$ cat src/rtl/lvds_tx_framer.sv
// ---------------------------------------------------------------------------
// lvds_tx_framer
//   Link-layer transmitter for the FPGA-to-FPGA LVDS link. Sends a training
//   pattern until the partner receiver reports alignment, then one sync byte,
//   then 4-byte frames (MSB byte first) popped from a first-word-fall-through
//   TX FIFO. When no word is available, an idle frame of IDLE_BYTE is sent.
//
// Ports
//   tx_inclock     in   serializer parallel clock (only clock)
//   reset          in   synchronous, active-high
//   tx_locked      in   serializer PLL locked
//   tx_align_done  in   partner receiver aligned (level)
//   retrain        in   request re-entry to training (level)
//   enq_tx         in   head word of the TX FIFO
//   RDY_enq_tx     in   TX FIFO non-empty
//   EN_enq_tx      out  pop strobe, high for the B0 cycle of a data frame
//   tx_in          out  byte to the serializer (registered)
//   link_up        out  high in SYNC and B0..B3
//   words_sent     out  completed data frames, wraps
//   state_out      out  current state encoding
// ---------------------------------------------------------------------------
module lvds_tx_framer #(
  parameter logic [7:0] TRAIN_PATTERN = 8'h35,
  parameter logic [7:0] SYNC_PATTERN  = 8'h77,
  parameter logic [7:0] IDLE_BYTE     = 8'h52,
  parameter int         CNT_W         = 16
) (
  input  logic             tx_inclock,
  input  logic             reset,
  input  logic             tx_locked,
  input  logic             tx_align_done,
  input  logic             retrain,
  input  logic [31:0]      enq_tx,
  input  logic             RDY_enq_tx,
  output logic             EN_enq_tx,
  output logic [7:0]       tx_in,
  output logic             link_up,
  output logic [CNT_W-1:0] words_sent,
  output logic [2:0]       state_out
);

  typedef enum logic [2:0] {
    ST_WAIT_LOCK = 3'd0,
    ST_TRAIN     = 3'd1,
    ST_SYNC      = 3'd2,
    ST_B0        = 3'd3,
    ST_B1        = 3'd4,
    ST_B2        = 3'd5,
    ST_B3        = 3'd6
  } state_e;

  state_e           state_q, state_d;
  logic [7:0]       tx_in_q, tx_in_d;
  logic             en_q, en_d;
  logic             link_up_q, link_up_d;
  logic [CNT_W-1:0] words_q, words_d;
  logic [31:0]      hold_q, hold_d;
  logic             frame_valid_q, frame_valid_d;

  // NOTE: every variable gets a default first so no path through the case
  // statement leaves one unassigned, which would otherwise infer a latch.
  always_comb begin
    state_d       = state_q;
    tx_in_d       = tx_in_q;
    en_d          = 1'b0;
    hold_d        = hold_q;
    frame_valid_d = frame_valid_q;
    words_d       = words_q;

    if (!tx_locked) begin
      state_d       = ST_WAIT_LOCK;
      tx_in_d       = 8'h00;
      frame_valid_d = 1'b0;
    end else if (retrain && (state_q != ST_WAIT_LOCK)) begin
      // Abandon any frame in flight; a word already popped is lost.
      state_d       = ST_TRAIN;
      tx_in_d       = TRAIN_PATTERN;
      frame_valid_d = 1'b0;
    end else begin
      unique case (state_q)
        ST_WAIT_LOCK: begin
          state_d = ST_TRAIN;
          tx_in_d = TRAIN_PATTERN;
        end
        ST_TRAIN: begin
          if (tx_align_done) begin
            state_d = ST_SYNC;
            tx_in_d = SYNC_PATTERN;
          end
        end
        ST_SYNC, ST_B3: begin
          // The FIFO is sampled only on edges entering B0.
          state_d = ST_B0;
          if (RDY_enq_tx) begin
            hold_d        = enq_tx;
            tx_in_d       = enq_tx[31:24];
            en_d          = 1'b1;
            frame_valid_d = 1'b1;
          end else begin
            hold_d        = {4{IDLE_BYTE}};
            tx_in_d       = IDLE_BYTE;
            frame_valid_d = 1'b0;
          end
        end
        ST_B0: begin
          state_d = ST_B1;
          tx_in_d = hold_q[23:16];
        end
        ST_B1: begin
          state_d = ST_B2;
          tx_in_d = hold_q[15:8];
        end
        ST_B2: begin
          state_d = ST_B3;
          tx_in_d = hold_q[7:0];
          if (frame_valid_q) words_d = words_q + CNT_W'(1);
        end
        default: begin
          state_d = ST_WAIT_LOCK;
          tx_in_d = 8'h00;
        end
      endcase
    end

    link_up_d = (state_d == ST_SYNC) || (state_d == ST_B0) || (state_d == ST_B1) ||
                (state_d == ST_B2)   || (state_d == ST_B3);
  end

  // NOTE: sequential state uses non-blocking assignments so every register
  // samples the pre-edge values regardless of statement order.
  always_ff @(posedge tx_inclock) begin
    if (reset) begin
      state_q       <= ST_WAIT_LOCK;
      tx_in_q       <= 8'h00;
      en_q          <= 1'b0;
      link_up_q     <= 1'b0;
      words_q       <= '0;
      // NOTE: hold and frame_valid are reset too; only a handful of flops,
      // and it keeps the datapath free of X after reset.
      hold_q        <= '0;
      frame_valid_q <= 1'b0;
    end else begin
      state_q       <= state_d;
      tx_in_q       <= tx_in_d;
      en_q          <= en_d;
      link_up_q     <= link_up_d;
      words_q       <= words_d;
      hold_q        <= hold_d;
      frame_valid_q <= frame_valid_d;
    end
  end

  assign EN_enq_tx  = en_q;
  assign tx_in      = tx_in_q;
  assign link_up    = link_up_q;
  assign words_sent = words_q;
  assign state_out  = state_q;

endmodule

$ cat config.mk
export PLATFORM = asap7
export DESIGN_NAME = lvds_tx_framer
export DESIGN_NICKNAME = d
export VERILOG_FILES = /design/src/rtl/lvds_tx_framer.sv
export SDC_FILE = /design/constraint.sdc
export NUM_CORES = 1
export LEC_CHECK = 0
export CAP_MARGIN = 20
export CORE_UTILIZATION = 45
export CORNER = BC
export CTS_CLUSTER_SIZE = 28
export DETAILED_ROUTE_END_ITERATION = 8
export DONT_BUFFER_PORTS = 1
export PLACE_DENSITY = 0.69
export SLEW_MARGIN = 20
export SYNTH_ARGS = -nofsm -noshare
export SYNTH_HDL_FRONTEND = slang
export SYNTH_SLANG_ARGS = --single-unit
$ cat constraint.sdc
# times in ps, capacitances in fF
create_clock -name tx_inclock -period 530 [get_ports tx_inclock]
set_clock_uncertainty 15 [all_clocks]
set_input_delay 26.5 -clock tx_inclock [delete_from_list [all_inputs] [get_ports tx_inclock]]
set_output_delay 26.5 -clock tx_inclock [all_outputs]
set_load 2 [all_outputs]
==> qor.json, run 1 <==
{
  "run_status": {
    "run_status": "finished clean"
  },
  "yosys": {
    "register_bit_count_reported_by_yosys": 54,
    "netlist_area_um2": 40.3,
    "post_synth.cell_area_avg_um2": 0.127,
    "syn_inst": 318,
    "asyncSetResetFlopFracSynth": 0,
    "synth-seq-area-share": 0.391,
    "syn_nets": 356,
    "synth_top_area_share": 0.391,
    "cell_taking_the_most_area_after_synthesis": "DFFHQNx1",
    "synthesis.yosys.warnings": 1,
    "ys_dominant_reg_cell": "DFFHQNx1",
    "synthTopCellsByArea": "DFFHQNx1 39%, AND2x2 5.6%, INVx1 5.4%, OA211x2 4.6%, AO22x1 4.6%",
    "synthDistinctLibCells": 31
  },
  "layout": {
    "area_of_combinational_cells_with_multiple_inputs_um2": 20.5,
    "seqCellArea_um2": 15.7,
    "num-fill-cells": 478,
    "layout_commonest_cell": "BUFx2",
    "fin_nets": 424,
    "synthToLayoutAreaGrowth_pct": 17.5,
    "final_cell_mix": "89 x BUFx2, 54 x DFFHQNx1, 50 x INVx1",
    "finish.instance_area_um2": 47.3,
    "antenna_cells": 0,
    "post_route_cells_drive_above_1_share": 0.403,
    "final_cell_count_no_fill": 455
  },
  "critical_path": {
    "r2r_start": "state_out[1]",
    "crit_path_max_incr_delay_ps": 101,
    "timing.setup.critical_path_class": "register to register",
    "critPathMaxFanout": 25,
    "cp_common_cell": "OR5x1",
    "setup.worst_path.end_class": "register",
    "startpoint": "state_out[1]",
    "start_kind": "register",
    "path_cells": "INVx1 -> OR5x1 -> OR5x1 -> AOI211x1 -> BUFx2",
    "worst_path_max_delay_cell": "DFFHQNx1",
    "critical_path_required_ps": 552,
    "worstPathArrival_ps": 348
  },
  "global_routing": {
    "m2_global_route_usage": 0.183,
    "grt_pass1_wl_um": 1400,
    "grt_use_m3": 0.151,
    "grt_start_max_net_pins": 42,
    "m4_resource_use_gr": 0.0328,
    "via_count_of_the_first_global_routing_pass": 3046,
    "globalRouteOverflowTotal": 0,
    "globalRouteTotalUtil": 0.0807,
    "global_route.peak_usage_layer": "M2"
  },
  "sta": {
    "finalCriticalPeriod_ps": 327,
    "worst_pin_slew_ps": 186,
    "timing_hold_violations_final": 0,
    "period_share": 0.616,
    "rsz0062_at_grt": "false",
    "setup-violations-final": 0,
    "slew_headroom": 0.418,
    "clock.fmax_mhz": 3060,
    "final_max_tran_viols": 0,
    "final.setup.tns_ps": 0
  },
  "clocking": {
    "total_cts_buffers": 5,
    "cts_num_sinks": 54,
    "ctsLongestPathBuffers": 2,
    "cts_tree": "built",
    "clk_transition_reported_paths_ps": 37,
    "htreeDepth": 2,
    "latest_clock_arrival_within_the_worst_skew_pair_ps": 43,
    "clock-root-buffer": "BUFx2",
    "postCtsSetupBuffers": 0
  },
  "floorplan": {
    "floorplan.die_area_um2": 131,
    "die_w_um": 11.5,
    "core_box_area_um2": 86.3,
    "placementRows": 34,
    "start_util": 0.467,
    "floorplan.die.height_um": 11.5,
    "num_io_pins": 67
  },
  "flow_run": {
    "drv_cap": 0
  },
  "min_path": {
    "hold_start": "enq_tx[3]",
    "worst_hold_path_type": "input port to register"
  },
  "drt": {
    "wl_m4_um": 101,
    "route.detailed.wl_per_inst_um": 1.93,
    "drc": 0,
    "wl_m2_um": 335,
    "drt_pre_antenna_iters": 4,
    "routed_via_density": 6.95,
    "ant_nets": 0,
    "drt-total-wl_um": 877,
    "route.vias.total": 3160,
    "wl_m3_um": 398,
    "initialDrtViolationCount": 97
  },
  "placement": {
    "dp.cells": 364,
    "dpl.hpwl_um": 600,
    "placement.cell_area_um2": 40.5,
    "numPortBuffers": 0,
    "placer_congestion_estimate": 0.534
  },
  "pwr": {
    "vdd_drop_max_mv": 1.80,
    "powerDensity_nw_per_um2": 5530,
    "total_power_w": 0.000262,
    "p_leak_nw": 28.5
  }
}
-- logic make-up (layout without fill, tap and decap cells) --
| family | after synthesis | in the layout | synth area share |
|---|---|---|---|
| XOR/XNOR | 1 | 1 | 0.00398 |
| AND/OR/NAND/NOR | 110 | 110 | 0.254 |
| AO/OA/AOI/OAI | 80 | 80 | 0.251 |
| flip-flops | 54 | 54 | 0.391 |
| buffers and inverters | 73 | 142 | 0.0999 |
-- layer usage --
metal,up-vias,part of all wire
M1,1243,-
M2,1674,0.38
M3,204,0.45
M4,39,0.12
M5,0,0.048
M6,0,0
M7,-,0
-- where the power goes --
part           total (W)  internal [W]  switching, W  leakage [nW]
sequential      0.000157      0.000154    0.00000235          8.88
combinational  0.0000237     0.0000125     0.0000112          19.0
clock          0.0000814     0.0000327     0.0000486         0.576
-- final timing paths --
kind                         end  cells past startpoint  slack, ps
setup / recovery  words_sent[10]                      5        203
hold / removal         hold_q[3]                      4          2
setup reg to reg  words_sent[10]                      5        203
hold reg to reg         tx_in[7]                      2         32
-- area by class of cell --
class | instances | area share
well taps | 68 | 0.0419
inverters | 51 | 0.0475
multi-input cells | 191 | 0.433
repair buffers | 83 | 0.128
clock buffers | 8 | 0.0166
flip-flops and latches | 54 | 0.333
-- flip-flops by register name, indices dropped and copies added, names as in the netlist --
name / cells
state_out: 3
link_up: 1
hold_q: 24
frame_valid_q: 1
words_sent: 16
tx_in: 8
EN_enq_tx: 1
-- Yosys cell counts, drive strengths merged, types with 7 or more instances --
cell type and count:
AO22 14, OR2 7, AND5 9, BUF 22, OR3 15, NAND2 17, AOI21 9, AND3 10
AO21 13, AND2 26, OA211 16, NOR2 11, INV 51, DFFHQN 54
-- repair_timing --
action | CTS | global route
endpoints found under the hold margin | 43 | 1
resized for setup | 0 | 0
hold buffers | 82 | 1
-- worst max-delay path: cells and delay by family, from the launching register on --
| kind | cells | cell delay [ps] |
|---|---|---|
| simple gates | 2 | 109 |
| flops | 1 | 101 |
| buf+inv | 2 | 81 |
| compound gates | 1 | 11 |
-- metrics by stage --
| step | hold slack (ps) | setup slack [ps] | utilization |
|---|---|---|---|
| finish | 2.05 | 203 | 0.549 |
| floorplan | 14.1 | 333 | - |
| global route | 0.759 | 187 | 0.549 |
| global placement | 8.21 | 210 | 0.469 |
| detailed placement | 8.28 | 206 | 0.469 |
| CTS | 0.315 | 204 | 0.548 |
(Power assumes the default switching activity.)
==> run 2: changes to the inputs <==
- PLACE_DENSITY: 0.69 -> 0.71
- clock period: 530 -> 283 ps (I/O delays scaled with it)
==> qor.json, run 2 (same netlist as run 1, synthesis figures left out) <==
{
  "critical_path": {
    "critPathMaxFanout": {"value": 11, "change": "was 25"},
    "r2r_start": {"value": "state_out[2]", "change": "was state_out[1]"},
    "worstReg2RegEnd": {"value": "words_sent[10]", "change": "unchanged"},
    "start_kind": {"value": "register", "change": "unchanged"},
    "setup.reg_to_reg.worst_slack": {"value": 46, "unit": "ps", "change": "was 203 ps"},
    "setup.worst_path.end_class": {"value": "register", "change": "unchanged"},
    "critical_path_required": {"value": 302, "unit": "ps", "change": "was 552 ps"},
    "worst_r2r_path_depth": {"value": 5, "change": "unchanged"},
    "worstPathArrival": {"value": 257, "unit": "ps", "change": "was 348 ps"},
    "timing.setup.critical_path_class": {"value": "register to register", "change": "unchanged"}
  },
  "clocking": {
    "clk_transition_reported_paths": {"value": 33, "unit": "ps", "change": "was 37 ps"},
    "cts-resized-gates": {"value": 0, "change": "unchanged"},
    "cts_num_sinks": {"value": 54, "change": "unchanged"},
    "clock-root-buffer": {"value": "BUFx2", "change": "unchanged"},
    "ctsLongestPathBuffers": {"value": 2, "change": "unchanged"},
    "postCtsSetupBuffers": {"value": 0, "change": "unchanged"},
    "htreeDepth": {"value": 2, "change": "unchanged"},
    "latest_clock_arrival_within_the_worst_skew_pair": {"value": 42, "unit": "ps", "change": "was 43 ps"},
    "total_cts_buffers": {"value": 5, "change": "unchanged"},
    "hold_buffers": {"value": 101, "change": "was 82"},
    "cts_tree": {"value": "built", "change": "unchanged"}
  },
  "sta": {
    "smallest_hold_slack": {"value": 1.60, "unit": "ps", "change": "was 2.05 ps"},
    "clock.fmax": {"value": 4210, "unit": "MHz", "change": "was 3060 MHz"},
    "period_share": {"value": 0.839, "change": "was 0.616"},
    "worst_pin_slew": {"value": 80.2, "unit": "ps", "change": "was 186 ps"},
    "rsz0062_at_grt": {"value": "false", "change": "unchanged"},
    "timing_hold_violations_final": {"value": 0, "change": "unchanged"},
    "final.setup.tns": {"value": 0, "unit": "ps", "change": "unchanged"},
    "setup-violations-final": {"value": 0, "change": "unchanged"},
    "slew_headroom": {"value": 0.749, "change": "was 0.418"},
    "final_max_tran_viols": {"value": 0, "change": "unchanged"},
    "finalCriticalPeriod": {"value": 237, "unit": "ps", "change": "was 327 ps"}
  },
  "min_path": {
    "worst_hold_path_type": {"value": "input port to register", "change": "unchanged"},
    "hold-path-endpoint": {"value": "tx_in[7]", "change": "was hold_q[3]"},
    "hold_start": {"value": "tx_align_done", "change": "was enq_tx[3]"},
    "hold-path-cell-count": {"value": 5, "change": "was 4"}
  },
  "layout": {
    "largest_register": {"value": "hold_q", "change": "unchanged"},
    "antenna_cells": {"value": 0, "change": "unchanged"},
    "synthToLayoutAreaGrowth": {"value": 25.0, "unit": "%", "change": "was 17.5%"},
    "largest_register_ffs": {"value": 24, "change": "unchanged"},
    "fin_nets": {"value": 468, "change": "was 424"},
    "num-fill-cells": {"value": 463, "change": "was 478"},
    "finish.instance_area": {"value": 50.3, "unit": "um^2", "change": "was 47.3 um^2"},
    "post_route_cells_drive_above_1_share": {"value": 0.463, "change": "was 0.403"},
    "final_cell_mix": {"value": "127 x BUFx2, 54 x DFFHQNx1, 50 x INVx1", "change": "was 89 x BUFx2, 54 x DFFHQNx1, 50 x INVx1"},
    "layout_commonest_cell": {"value": "BUFx2", "change": "unchanged"}
  },
  "drt": {
    "routed_via_density": {"value": 6.73, "change": "was 6.95"},
    "drc": {"value": 0, "change": "unchanged"},
    "drt-total-wl": {"value": 888, "unit": "um", "change": "was 877 um"},
    "initialDrtViolationCount": {"value": 121, "change": "was 97"},
    "route.vias.total": {"value": 3354, "change": "was 3160"},
    "drt_pre_antenna_iters": {"value": 4, "change": "unchanged"},
    "ant_nets": {"value": 0, "change": "unchanged"},
    "route.detailed.wl_per_inst": {"value": 1.78, "unit": "um", "change": "was 1.93 um"}
  },
  "flow_run": {
    "drv_cap": {"value": 0, "change": "unchanged"}
  },
  "pwr": {
    "powerDensity": {"value": 9250, "unit": "nW/um^2", "change": "was 5530 nW/um^2"},
    "p_leak": {"value": 31.2, "unit": "nW", "change": "was 28.5 nW"},
    "vdd_drop_max": {"value": 2.62, "unit": "mV", "change": "was 1.80 mV"}
  },
  "floorplan": {
    "die_w": {"value": 11.5, "unit": "um", "change": "unchanged"},
    "floorplan.die_area": {"value": 131, "unit": "um^2", "change": "unchanged"},
    "placementRows": {"value": 34, "change": "unchanged"},
    "start_util": {"value": 0.467, "change": "unchanged"},
    "floorplan.die.height": {"value": 11.5, "unit": "um", "change": "unchanged"},
    "num_io_pins": {"value": 67, "change": "unchanged"},
    "core_box_area": {"value": 86.3, "unit": "um^2", "change": "unchanged"}
  },
  "placement": {
    "dpl.hpwl": {"value": 605, "unit": "um", "change": "was 600 um"},
    "placement.cell_area": {"value": 41.1, "unit": "um^2", "change": "was 40.5 um^2"},
    "placer_congestion_estimate": {"value": 0.539, "change": "was 0.534"},
    "numPortBuffers": {"value": 0, "change": "unchanged"}
  },
  "global_routing": {
    "globalRouteOverflowTotal": {"value": 0, "change": "unchanged"},
    "grt_pass1_wl": {"value": 1440, "unit": "um", "change": "was 1400 um"},
    "grt_start_max_net_pins": {"value": 25, "change": "was 42"},
    "globalRouteTotalUtil": {"value": 0.0824, "change": "was 0.0807"},
    "via_count_of_the_first_global_routing_pass": {"value": 3065, "change": "was 3046"}
  },
  "run_status": {
    "run_status": {"value": "finished clean", "change": "unchanged"}
  }
}
run 2: cell count changes in the layout (fill, tap and decap cells not counted), sizes merged:
cell	before	now
BUF	91	134
run 2: cell type report:
class / count / area (um^2) / area share
multi-input cells: 191 / 20.5 / 0.407
flip-flops and latches: 54 / 15.7 / 0.313
repair buffers: 127 / 9.36 / 0.186
inverters: 51 / 2.25 / 0.0446
well taps: 68 / 1.98 / 0.0394
clock buffers: 7 / 0.510 / 0.0101
run 2: critical path: stages, from the launching register on:
cell,delay (ps)
DFFHQNx1,64
OR2x2,26
OR5x1,56
OR5x1,42
AOI211x1,11
BUFx2,15
run 2: worst max-delay path by stage:
stage | slack (ps) | depth (start not counted) | from | to
6_report | 46 | 5 | state_out[2] | words_sent[10]
5_1_grt | 38 | 5 | state_out[2] | words_sent[10]
4_1_cts | 47 | 5 | state_out[2] | words_sent[10]
3_5_place_dp | 49 | 4 | state_out[2] | words_sent[9]
2_1_floorplan | 86 | 6 | state_out[2] | words_sent[6]
3_3_place_gp | 51 | 4 | state_out[2] | words_sent[9]
run 2: metrics by stage:
stage,instances,total power (W),setup WS (ps),utilization
after CTS,479,0.000460,47.2,0.568
after global placement,371,0.000331,50.8,0.476
after detailed placement,371,0.000331,49.4,0.476
after floorplan,318,0.000330,86.5,-
after global routing,498,0.000476,38.2,0.584
final,498,0.000466,45.5,0.584
run 2: metal layers:
layer	GRT usage	share of wire	routed length [um]
M7	0	0	0
M6	0	0	0
M5	0.0339	0.056	50
M4	0.0222	0.10	90
M3	0.157	0.46	411
M2	0.191	0.38	335
run 2: report_power, final:
| part | internal [W] | switching (W) |
|---|---|---|
| Sequential | 0.000289 | 0.00000215 |
| Clock | 0.0000332 | 0.0000868 |
| Combinational | 0.0000290 | 0.0000255 |
| Total | 0.000351 | 0.000114 |
==> run 3: changes to the inputs <==
- PLACE_DENSITY: 0.71 -> 0.69
- clock period: 283 -> 220 ps (I/O delays scaled with it)
==> qor.json, run 3 (same netlist as run 1, synthesis figures left out) <==
{
  "critical_path": {
    "timing.critical_path.buf_inv": {"value": 4, "change": "was 1"},
    "setup.reg_to_reg.worst_slack": {"value": 9, "unit": "ps", "change": "was 46 ps"},
    "setup.worst_path.end_class": {"value": "register", "change": "unchanged"},
    "critPathMaxFanout": {"value": 11, "change": "unchanged"},
    "worstPathArrival": {"value": 232, "unit": "ps", "change": "was 257 ps"},
    "critical_path_required": {"value": 241, "unit": "ps", "change": "was 302 ps"},
    "cp_common_cell": {"value": "BUFx2", "change": "was OR5x1"},
    "crit_path_max_incr_delay": {"value": 51, "unit": "ps", "change": "was 64 ps"},
    "worst_path_max_delay_cell": {"value": "DFFHQNx1", "change": "unchanged"},
    "start_kind": {"value": "register", "change": "unchanged"},
    "timing.setup.critical_path_class": {"value": "register to register", "change": "unchanged"},
    "path_cells": {"value": "INVx1 -> BUFx3 -> AND3x1 -> BUFx2 -> AND2x2 -> AO32x1 -> BUFx2", "change": "was OR2x2 -> OR5x1 -> OR5x1 -> AOI211x1 -> BUFx2"},
    "crit_family": {"value": "buffers and inverters", "change": "was simple AND/OR/NAND/NOR gates"}
  },
  "layout": {
    "fin_nets": {"value": 493, "change": "was 468"},
    "largest_register_ffs": {"value": 24, "change": "unchanged"},
    "antenna_cells": {"value": 0, "change": "unchanged"},
    "post_route_cells_drive_above_1_share": {"value": 0.496, "change": "was 0.463"},
    "synthToLayoutAreaGrowth": {"value": 30.9, "unit": "%", "change": "was 25.0%"},
    "layout_commonest_cell": {"value": "BUFx2", "change": "unchanged"},
    "largest_register": {"value": "hold_q", "change": "unchanged"},
    "final_cell_mix": {"value": "144 x BUFx2, 54 x DFFHQNx1, 50 x INVx1", "change": "was 127 x BUFx2, 54 x DFFHQNx1, 50 x INVx1"}
  },
  "pwr": {
    "portion_of_total_power_attributed_to_combinational_logic": {"value": 0.128, "change": "was 0.117"},
    "power.share.sequential": {"value": 0.573, "change": "was 0.625"},
    "clock_power_share": {"value": 0.300, "change": "was 0.258"},
    "switching_share": {"value": 0.250, "change": "was 0.246"},
    "p_leak": {"value": 32.9, "unit": "nW", "change": "was 31.2 nW"},
    "vdd_drop_max": {"value": 3.98, "unit": "mV", "change": "was 2.62 mV"},
    "total_power": {"value": 0.000655, "unit": "W", "change": "was 0.000466 W"},
    "powerDensity": {"value": 12400, "unit": "nW/um^2", "change": "was 9250 nW/um^2"},
    "switchingPower": {"value": 0.000164, "unit": "W", "change": "was 0.000114 W"},
    "internal-power": {"value": 0.000491, "unit": "W", "change": "was 0.000351 W"}
  },
  "clocking": {
    "cts_num_sinks": {"value": 54, "change": "unchanged"},
    "htreeDepth": {"value": 2, "change": "unchanged"},
    "clk_transition_reported_paths": {"value": 35, "unit": "ps", "change": "was 33 ps"},
    "ctsLongestPathBuffers": {"value": 2, "change": "unchanged"},
    "total_cts_buffers": {"value": 5, "change": "unchanged"},
    "cts_tree": {"value": "built", "change": "unchanged"},
    "clock-root-buffer": {"value": "BUFx2", "change": "unchanged"},
    "latest_clock_arrival_within_the_worst_skew_pair": {"value": 43, "unit": "ps", "change": "was 42 ps"},
    "postCtsSetupBuffers": {"value": 0, "change": "unchanged"}
  },
  "drt": {
    "routed_via_density": {"value": 6.58, "change": "was 6.73"},
    "drt-total-wl": {"value": 950, "unit": "um", "change": "was 888 um"},
    "ant_nets": {"value": 0, "change": "unchanged"},
    "wl_m3": {"value": 443, "unit": "um", "change": "was 411 um"},
    "route.detailed.wl_per_inst": {"value": 1.81, "unit": "um", "change": "was 1.78 um"},
    "route.vias.total": {"value": 3449, "change": "was 3354"},
    "wl_m4": {"value": 94, "unit": "um", "change": "was 90 um"},
    "drt_pre_antenna_iters": {"value": 4, "change": "unchanged"},
    "wl_m2": {"value": 366, "unit": "um", "change": "was 335 um"},
    "initialDrtViolationCount": {"value": 56, "change": "was 121"},
    "drc": {"value": 0, "change": "unchanged"},
    "top_layer": {"value": "M5", "change": "unchanged"}
  },
  "placement": {
    "dpl.hpwl": {"value": 618, "unit": "um", "change": "was 605 um"},
    "placer_congestion_estimate": {"value": 0.572, "change": "was 0.539"},
    "numPortBuffers": {"value": 0, "change": "unchanged"},
    "post-place-ws": {"value": 15.5, "unit": "ps", "change": "was 49.4 ps"}
  },
  "sta": {
    "slew_headroom": {"value": 0.809, "change": "was 0.749"},
    "timing_hold_violations_final": {"value": 0, "change": "unchanged"},
    "final_max_tran_viols": {"value": 0, "change": "unchanged"},
    "setup-violations-final": {"value": 0, "change": "unchanged"},
    "clock.fmax": {"value": 4730, "unit": "MHz", "change": "was 4210 MHz"},
    "worst_pin_slew": {"value": 61.2, "unit": "ps", "change": "was 80.2 ps"},
    "final.setup.tns": {"value": 0, "unit": "ps", "change": "unchanged"},
    "smallest_hold_slack": {"value": 2.64, "unit": "ps", "change": "was 1.60 ps"},
    "finalCriticalPeriod": {"value": 211, "unit": "ps", "change": "was 237 ps"},
    "final_critical_path_setup_slack": {"value": 8.60, "unit": "ps", "change": "was 45.5 ps"},
    "rsz0062_at_grt": {"value": "false", "change": "unchanged"},
    "period_share": {"value": 0.961, "change": "was 0.839"}
  },
  "floorplan": {
    "floorplan.die_area": {"value": 131, "unit": "um^2", "change": "unchanged"},
    "die_w": {"value": 11.5, "unit": "um", "change": "unchanged"},
    "placementRows": {"value": 34, "change": "unchanged"},
    "floorplan.die.height": {"value": 11.5, "unit": "um", "change": "unchanged"},
    "core_box_area": {"value": 86.3, "unit": "um^2", "change": "unchanged"},
    "num_io_pins": {"value": 67, "change": "unchanged"},
    "start_util": {"value": 0.467, "change": "unchanged"}
  },
  "global_routing": {
    "globalRouteTotalUtil": {"value": 0.0838, "change": "was 0.0824"},
    "grt_pass1_wl": {"value": 1450, "unit": "um", "change": "was 1440 um"},
    "grt_start_max_net_pins": {"value": 38, "change": "was 25"},
    "via_count_of_the_first_global_routing_pass": {"value": 3121, "change": "was 3065"},
    "globalRouteOverflowTotal": {"value": 0, "change": "unchanged"}
  },
  "min_path": {
    "worst_hold_path_type": {"value": "input port to register", "change": "unchanged"}
  },
  "run_status": {
    "run_status": {"value": "finished clean", "change": "unchanged"}
  },
  "flow_run": {
    "drv_cap": {"value": 0, "change": "unchanged"}
  }
}
## run 3: cell count changes in the layout (fill, tap and decap cells not counted), sizes merged
cell,before,now
INV,51,52
BUF,134,159
## run 3: final cells by class
class	instances	area, um^2
Multi-Input combinational cell	191	20.7
Clock buffer	7	0.671
Timing Repair Buffer	152	11.3
Sequential cell	54	15.7
Fill cell	484	33.5
Inverter	51	2.25
Tap cell	68	1.98
Clock inverter	1	0.102
## run 3: final timing paths
check	to	start	depth (start not counted)
min reg2reg	tx_in[7]	tx_in[7]	2
min	hold_q[7]	RDY_enq_tx	4
max reg2reg	hold_q[0]	state_out[1]	7
max	hold_q[0]	state_out[1]	7
## run 3: power by group through the flow
stage / clock network (W) / registers [W] / logic, W
2_1_floorplan: 0 / 0.000389 / 0.0000364
3_3_place_gp: 0 / 0.000389 / 0.0000369
5_1_grt: 0.000207 / 0.000375 / 0.0000866
3_5_place_dp: 0 / 0.000389 / 0.0000372
6_report: 0.000196 / 0.000375 / 0.0000836
4_1_cts: 0.000196 / 0.000375 / 0.0000684
## run 3: repair_timing
item,4_1_cts,5_1_grt
hold buffers,102,36
hold endpoints to repair,49,20
resized for setup,0,1
setup endpoints to repair,0,3
## run 3: layer usage
metal / track usage / vias up
M1: - / 1381
M2: 0.190 / 1823
M3: 0.158 / 204
M4: 0.0292 / 41
M5: 0.0348 / 0
M6: 0 / 0
M7: 0 / -
## run 3: worst reg2reg max path, stage by stage, from the launching register on
cell      delay, ps
DFFHQNx1         51
INVx1            14
BUFx3            24
AND3x1           34
BUFx2            21
AND2x2           15
AO32x1           18
BUFx2            13
## run 3: per-stage QoR
stage                     area (um^2)   util  std cells
after detailed placement         41.7  0.483        378
final                            52.7  0.611        524
after CTS                        49.9  0.579        488
after global routing             52.7  0.611        524
after global placement           41.7  0.483        378
after floorplan                  40.3      -        318
